**src/rtl/temporal_encoder.sv**
```systemverilog
// temporal_encoder: binary-to-race-logic transmitter.
// Latches N binary spike times via valid/ready and drives N active-low temporal
// lines over one gamma window of 2**W cycles, followed by one all-high BLANK cycle.
// Optional feature macro: TENC_FIRED_COUNT_EN (adds fired_cnt output).
module temporal_encoder #(
    parameter int N = 4,
    parameter int W = 3
) (
    input  logic                      clk,
    input  logic                      rst_n,
    input  logic                      in_valid,
    output logic                      in_ready,
    input  logic [N*W-1:0]            in_data,
    output logic [N-1:0]              spike_n,
    output logic                      gamma_start,
`ifdef TENC_FIRED_COUNT_EN
    output logic [$clog2(N+1)-1:0]    fired_cnt,
`endif
    output logic                      busy
);

    localparam logic [W-1:0] INF    = '1;  // never-falls code
    localparam logic [W-1:0] T_LAST = '1;  // last window cycle, GAMMA-1
    localparam int           CW     = $clog2(N+1);

    typedef enum logic [1:0] {IDLE, RUN, BLANK} state_t;

    state_t           state_q, state_d;
    logic [W-1:0]     t_q, t_d;
    logic [N*W-1:0]   vals_q, vals_d;
    logic [N-1:0]     spike_n_q, spike_n_d;
    logic             gamma_start_q, gamma_start_d;
    logic             accept;

    // Line pattern for window cycle t: a line is low once t has reached its finite value.
    function automatic logic [N-1:0] lines(input logic [N*W-1:0] vals, input logic [W-1:0] t);
        logic [N-1:0] l;
        logic [W-1:0] v;
        l = '1;
        for (int i = 0; i < N; i++) begin
            v = vals[i*W +: W];
            if (v != INF && t >= v) l[i] = 1'b0;
        end
        return l;
    endfunction

    assign in_ready    = (state_q == IDLE) || (state_q == BLANK);
    assign busy        = (state_q != IDLE);
    assign accept      = in_valid & in_ready;
    assign spike_n     = spike_n_q;
    assign gamma_start = gamma_start_q;

    // Next-state, counter and registered-line computation; lines default high.
    always_comb begin
        state_d       = state_q;
        t_d           = t_q;
        vals_d        = vals_q;
        spike_n_d     = '1;
        gamma_start_d = 1'b0;
        case (state_q)
            IDLE:  state_d = IDLE;
            RUN: begin
                // Leaving for BLANK wins over the increment so t never wraps in RUN.
                if (t_q == T_LAST) begin
                    state_d = BLANK;
                end else begin
                    t_d       = t_q + 1'b1;
                    spike_n_d = lines(vals_q, t_q + 1'b1);
                end
            end
            BLANK: state_d = IDLE;
            default: state_d = IDLE;
        endcase
        // A new window starts at t=0 using the incoming data directly, so v=0 is low at once.
        if (accept) begin
            state_d       = RUN;
            t_d           = '0;
            vals_d        = in_data;
            gamma_start_d = 1'b1;
            spike_n_d     = lines(in_data, '0);
        end
    end

    // State registers; async reset returns every line high immediately.
    always_ff @(posedge clk or negedge rst_n) begin
        if (!rst_n) begin
            state_q       <= IDLE;
            t_q           <= '0;
            vals_q        <= '1;
            spike_n_q     <= '1;
            gamma_start_q <= 1'b0;
        end else begin
            state_q       <= state_d;
            t_q           <= t_d;
            vals_q        <= vals_d;
            spike_n_q     <= spike_n_d;
            gamma_start_q <= gamma_start_d;
        end
    end

`ifdef TENC_FIRED_COUNT_EN
    logic [CW-1:0] fired_cnt_q, fired_cnt_d;

    function automatic logic [CW-1:0] count_finite(input logic [N*W-1:0] vals);
        logic [CW-1:0] c;
        c = '0;
        for (int i = 0; i < N; i++) begin
            if (vals[i*W +: W] != INF) c = c + 1'b1;
        end
        return c;
    endfunction

    // Count of finite channels, captured on the edge that enters BLANK.
    always_comb begin
        fired_cnt_d = fired_cnt_q;
        if (state_q == RUN && t_q == T_LAST) fired_cnt_d = count_finite(vals_q);
    end

    // Fired-count register.
    always_ff @(posedge clk or negedge rst_n) begin
        if (!rst_n) fired_cnt_q <= '0;
        else        fired_cnt_q <= fired_cnt_d;
    end

    assign fired_cnt = fired_cnt_q;
`endif

endmodule
```
**config.mk**
```make
export PLATFORM = asap7
export DESIGN_NAME = temporal_encoder
export DESIGN_NICKNAME = d
export VERILOG_FILES = /design/src/rtl/temporal_encoder.sv
export SDC_FILE = /design/constraint.sdc
export NUM_CORES = 1
export LEC_CHECK = 0
export BUFFER_PORTS_ARGS = -buffer_cell BUFx2_ASAP7_75t_R
export CAP_MARGIN = 20
export CORE_MARGIN = 0.75
export CORE_UTILIZATION = 46
export CORNER = TC
export CTS_BUF_LIST = BUFx2_ASAP7_75t_R BUFx4_ASAP7_75t_R BUFx8_ASAP7_75t_R
export CTS_CLUSTER_DIAMETER = 50
export CTS_CLUSTER_SIZE = 28
export DETAILED_ROUTE_END_ITERATION = 10
export PLACE_DENSITY = 0.78
export SYNTH_ARGS = -nofsm -noshare
export SYNTH_HDL_FRONTEND = slang
export SYNTH_SLANG_ARGS = --single-unit
export TNS_END_PERCENT = 100
```
**constraint.sdc**
```tcl
# times in ps, capacitances in fF
create_clock -name clk -period 521 [get_ports clk]
set_clock_uncertainty 15 [all_clocks]
set_input_delay 52.1 -clock clk [delete_from_list [all_inputs] [get_ports clk]]
set_output_delay 52.1 -clock clk [all_outputs]
set_load 1 [all_outputs]
```
==> impl_metrics.csv, run 1 <==
group,metric,value,unit
grt,grt_max_degree,23,
critical_path,worstPathArrival,283,ps
finish,area_growth,21.9,%
place,port_buffers,21,
drt,wl_per_cell,1.42,µm
sta,rsz0062_at_grt,"no",
floorplanning,io_pins,22,
clock_network,post-cts-setup-buffers,0,
drt,drt-total-wl,289,µm
floorplanning,die-area,57.2,µm²
clock_network,cts_tree,"done",
grt,grt_first_pass_wirelength,510,µm
synthesis,yosysTopAreaCellShare,49.3,%
synthesis,synthCells,117,
sta,finalHoldViolCount,0,
place,place_inst,199,
critical_path,cp.required,538,ps
grt,use_m3,13.7,%
grt,m4_usage,1.81,%
grt,m2_usage,15.5,%
clock_network,numCtsBuffers,3,
finish,drive_gt1_share,31.3,%
critical_path,slowest_stage,"DFFASRHQNx1",
floorplanning,initial_core_util,47.1,%
pwr,p_per_area,13100,nW/µm²
floorplanning,die-width,7.57,µm
floorplanning,die_y,7.57,µm
finish,diodes,0,
pwr,vdd_drop_max,2.97,mV
critical_path,rrSetupSlack,255,ps
synthesis,synthTopCellsByArea,"DFFASRHQNx1 (49%), AO21x1 (9.8%), OA211x2 (5.5%)",
critical_path,worstPathCellList,"OR3x1 > AND3x2 > OA211x2 > AOI21x1",
worst_hold_path,hold_path_depth,2,
clock_network,htreeDepth,1,
critical_path,cp_max_fo,12,
critical_path,max_stage_delay,105,ps
finish,nFillCells,196,
critical_path,path_delay_family,"flip-flops",
sta,finalSetupTns,0,ps
worst_hold_path,hold_start,"in_data[4]",
sta,finalMaxSlewViolations,0,
sta,timing.final.crit_share,51.0,%
synthesis,ys_ff_latch,22,
clock_network,clk_pin_slew,38,ps
synthesis,syn_area_per_cell,0.145,µm²
grt,grt_remaining_overflow,0,
clock_network,clock_sinks,22,
worst_hold_path,hold_end,"vals_q[4]",
critical_path,worst-path-buf-inv,0,
grt,busiest_layer,"M2",
synthesis,yosysWarnings,1,
floorplanning,rows,22,
clock_network,clk_latency,48,ps
sta,slew_headroom,60.8,%
synthesis,netlist_area,16.9,µm²
critical_path,start_kind,"flop",
clock_network,cts.path.max_buffers,2,
place,gp_congestion,0.487,
sta,min_period,266,ps
drt,ant_nets,0,
sta,setup_viol,0,
sta,worst_pin_slew,125,ps
synthesis,synth_area_leader_cell,"DFFASRHQNx1",
status,outcome,"finished clean",
finish,nNetsFinal,176,
critical_path,critPathKind,"reg -> reg",
pwr,power_leakage,12.1,nW
drt,drt_first_pass_iters,2,
clock_network,root_buffer,"BUFx2",
critical_path,end_kind,"flop",
sta,fmax,3760,MHz
floorplanning,coreArea,35.9,µm²
grt,grt_pass1_vias,1227,
synthesis,synth_cell_types,25,
flow_run,maxCapViolCount,0,
critical_path,reg2reg_depth,4,
critical_path,rr_endpoint,"spike_n[2]",
synthesis,ys_seq_area_share,49.3,%
worst_hold_path,hold_path.class,"in -> reg",
critical_path,reg2reg_from,"t_q[1]",
drt,drtIter0Drc,30,
grt,grt_usage,6.88,%
drt,avgViaCountPerCell,5.96,
drt,drc,0,
finish,instances_no_fill,204,
place,hpwl,215,µm
drt,vias,1216,
==> layer usage <==
layer	wire, µm	part of all wire [%]	vias to the layer above
M2	107	37	672
M5	15	5.2	0
M1	-	-	463
M3	147	51	59
M7	0	0	-
M4	19	6.6	22
M6	0	0	0
==> cells in the mapped netlist <==
library cell  instances
AO21x2                1
TIEHIx1               1
BUFx6f                2
AND3x1                2
AND3x2                1
AO21x1               19
OAI22x1               1
BUFx4f                1
OR3x1                 6
INVx2                 2
AOI21x1               5
OR4x1                 4
OR2x2                 2
OA21x2                2
DFFASRHQNx1          22
INVx1                16
OA211x2               8
XOR2x2                1
NOR2x1               10
AO221x2               3
NAND2x1               2
OAI21x1               1
NAND2x2               1
AND2x2                3
BUFx3                 1
==> registers in the layout, summed over array words and instances (netlist names) <==
signal,flops
vals_q,12
t_q,3
gamma_start,1
state_q,2
spike_n,4
==> cell usage in the layout (no fill, tap or decap) <==
cell type	synthesis	final
OA21x2	2	2
NAND2x1	2	2
OAI22x1	1	1
AO21x1	19	19
INVx2	2	2
AO221x2	3	3
BUFx2	0	25
OR3x1	6	6
OR4x1	4	4
XOR2x2	1	1
OA211x2	8	8
OR2x2	2	2
TIEHIx1	1	22
OAI21x1	1	1
AOI21x1	5	5
AND3x2	1	1
BUFx8	0	1
AND3x1	2	2
AND2x2	3	3
DFFASRHQNx1	22	22
AO21x2	1	1
NOR2x1	10	10
INVx1	16	16
NAND2x2	1	1
==> kinds of logic (layout without fill, tap and decap cells) <==
group                     Yosys count  after routing  share of synthesized area (%)
and+or+nand+nor                    31             31                           16.8
xor gates and xnor gates            1              1                          0.947
AOI/OAI and AO/OA                  40             40                           25.0
buffers and inverters              22             44                           7.75
DFF                                22             22                           49.3
other                               1             22                          0.258
==> stage by stage <==
| stage | util, % | setup slack, ps | cell area (µm²) | power, W | hold WS, ps |
|---|---|---|---|---|---|
| after global routing | 57.4 | 244 | 20.6 | 0.000282 | 0.271 |
| final | 57.4 | 255 | 20.6 | 0.000270 | 2.97 |
| after detailed placement | 56.1 | 259 | 20.2 | 0.000244 | 56.3 |
| after floorplan | - | 297 | 17.8 | 0.000227 | 10.4 |
| after global placement | 56.1 | 258 | 20.2 | 0.000242 | 57.0 |
| after CTS | 57.4 | 257 | 20.6 | 0.000271 | 1.98 |
==> worst max path at each step <==
stage | from | cells after the start | end | slack, ps
global route | state_q[0] | 4 | vals_q[2] | 244
CTS | state_q[0] | 4 | vals_q[2] | 257
finish | t_q[1] | 4 | spike_n[2] | 255
floorplan | t_q[0] | 4 | spike_n[3] | 297
global placement | t_q[1] | 4 | spike_n[0] | 258
detailed placement | t_q[1] | 4 | spike_n[0] | 259
==> power by group <==
part,switching [W],internal [W]
Clock,0.0000152,0.0000124
Sequential,0.0000276,0.0000836
Combinational,0.0000578,0.0000733
Total,0.000101,0.000169
==> final cells by class <==
type | instances | area, µm² | area share, %
inverters | 18 | 0.816 | 3.96
tie cells | 22 | 0.962 | 4.66
multi-input cells | 72 | 7.23 | 35.1
repair buffers | 22 | 1.60 | 7.77
flip-flops and latches | 22 | 8.34 | 40.4
well taps | 44 | 1.28 | 6.22
clock buffers | 4 | 0.394 | 1.91
==> repair_timing <==
| action | CTS | global route |
|---|---|---|
| hold buffers | 1 | 0 |
| hold endpoints to repair | 1 | 0 |
| resized for setup | 0 | 0 |
(Power assumes the default switching activity.)
==> run 2, diff against run 1 <==
--- a/config.mk
+++ b/config.mk
@@ -14,7 +14,7 @@
 export CTS_CLUSTER_DIAMETER = 50
 export CTS_CLUSTER_SIZE = 28
 export DETAILED_ROUTE_END_ITERATION = 10
-export PLACE_DENSITY = 0.78
+export PLACE_DENSITY = 0.8
 export SYNTH_ARGS = -nofsm -noshare
 export SYNTH_HDL_FRONTEND = slang
 export SYNTH_SLANG_ARGS = --single-unit
==> constraint.sdc (replaced) <==
# times in ps, capacitances in fF
create_clock -name clk -period 244 [get_ports clk]
set_clock_uncertainty 15 [all_clocks]
set_input_delay 24.4 -clock clk [delete_from_list [all_inputs] [get_ports clk]]
set_output_delay 24.4 -clock clk [all_outputs]
set_load 1 [all_outputs]
==> run 2 against run 1 <==
Against the previous run:
- register-to-register slack worse by 250 ps
- via count up 9.5%
- wire length up 8.0%
- critical path depth shrank 1
- first-iteration DRC count is 63% lower
- global-route usage grew 0.19 points
- sequential share of layout area shrank 4.3 points
- sequential power up 100%
- non-clock buffer count rose by 34
- die area did not move
- highest routed layer unchanged
==> impl_metrics.csv, run 2 (synthesis results as in run 1) <==
group,metric,value,unit
drt,wl_per_cell,1.32,µm
finish,nNetsFinal,210,
drt,drc,0,
floorplanning,die_y,7.57,µm
pwr,power_leakage,14.7,nW
grt,grt_usage,7.07,%
worst_hold_path,hold_path.class,"in -> reg",
critical_path,worstPathArrival,197,ps
critical_path,end_kind,"output pin",
finish,diodes,0,
finish,layout_common_cells,"BUFx2 (49), DFFASRHQNx1 (22), TIEHIx1 (22)",
sta,fmax,4230,MHz
clock_network,root_buffer,"BUFx2",
sta,rsz0062_at_grt,"yes",
pwr,vdd_drop_max,6.32,mV
finish,drive_gt1_share,43.0,%
floorplanning,die-area,57.2,µm²
grt,grt_first_pass_wirelength,519,µm
critical_path,cp_max_fo,5,
grt,grt_pass1_vias,1254,
place,port_buffers,21,
clock_network,clock_sinks,22,
drt,drtIter0Drc,11,
finish,instances_no_fill,237,
finish,top_register,"vals_q",
clock_network,numCtsBuffers,3,
critical_path,cp.required,205,ps
place,place_inst,204,
finish,nFillCells,193,
grt,busiest_layer,"M3",
place,hpwl,221,µm
grt,use_m3,15.7,%
grt,m2_usage,14.9,%
pwr,p_per_area,25900,nW/µm²
floorplanning,io_pins,22,
status,outcome,"finished clean",
sta,min_period,236,ps
drt,drt_first_pass_iters,2,
worst_hold_path,hold_path_depth,3,
clock_network,clk_latency,47,ps
sta,holdWs,7.97,ps
critical_path,critPathKind,"reg -> out",
sta,worst_pin_slew,101,ps
place,gp_congestion,0.484,
floorplanning,die-width,7.57,µm
critical_path,rrSetupSlack,8,ps
flow_run,maxCapViolCount,0,
clock_network,clk_pin_slew,34,ps
floorplanning,coreArea,35.9,µm²
drt,drt-total-wl,312,µm
sta,finalSetupTns,0,ps
finish,area_growth,36.4,%
clock_network,cts_tree,"done",
grt,grt_max_degree,23,
critical_path,reg2reg_depth,5,
drt,vias,1332,
clock_network,cts.path.max_buffers,2,
sta,slew_headroom,68.3,%
floorplanning,rows,22,
sta,timing.final.crit_share,96.8,%
drt,avgViaCountPerCell,5.62,
grt,grt_remaining_overflow,0,
finish,largest_reg_flops,12,
drt,ant_nets,0,
sta,setup_viol,0,
grt,m4_usage,1.45,%
floorplanning,initial_core_util,47.1,%
critical_path,start_kind,"flop",
sta,finalMaxSlewViolations,0,
clock_network,htreeDepth,1,
sta,finalHoldViolCount,0,
finish,final_common_cell,"BUFx2",
-- run 2: through the flow --
stage          util (%)  setup slack [ps]  total power, W  cell area [µm²]
3_5_place_dp       57.3              9.10        0.000536             20.6
5_1_grt            64.2             -2.42        0.000623             23.1
3_3_place_gp       57.3              11.1        0.000530             20.6
2_1_floorplan         -              20.1        0.000485             17.8
4_1_cts            63.2             0.949        0.000584             22.7
6_report           64.2              7.78        0.000598             23.1
-- run 2: power by group --
group          internal [W]  switching [W]
Sequential         0.000179      0.0000470
Combinational      0.000187       0.000143
Clock             0.0000129      0.0000295
-- run 2: layout make-up --
type,instances,area (µm²),area share [%]
tap,44,1.28,5.56
multi-input combinational,72,7.23,31.3
timing repair buffer,56,4.23,18.3
clock buffer,3,0.219,0.948
inverter,18,0.816,3.54
tie,22,0.962,4.17
sequential,22,8.34,36.1
-- run 2: final timing paths --
check | from | to
max in group asynchronous | rst_n | t_q[0]
min reg2reg | vals_q[0] | spike_n[0]
min in group asynchronous | rst_n | vals_q[1]
min | in_valid | t_q[1]
max reg2reg | t_q[1] | spike_n[2]
max | state_q[0] | busy
-- run 2: timing repair --
| action | CTS | global route |
|---|---|---|
| gates resized for setup | 0 | 1 |
| setup endpoints to repair | 0 | 3 |
| setup buffers | 0 | 4 |
| hold buffers | 26 | 0 |
| hold endpoints to repair | 34 | 0 |
-- run 2: routing by layer --
layer / share of wire, % / wire [µm]
M7: 0 / 0
M6: 0 / 0
M5: 2.9 / 9
M4: 7.1 / 22
M3: 54 / 167
M2: 36 / 113
-- run 2: critical path, stage by stage, from the launching register on --
cell and delay [ps]:
DFFASRHQNx1 86, BUFx3 33, NAND2x1 11, BUFx3 20
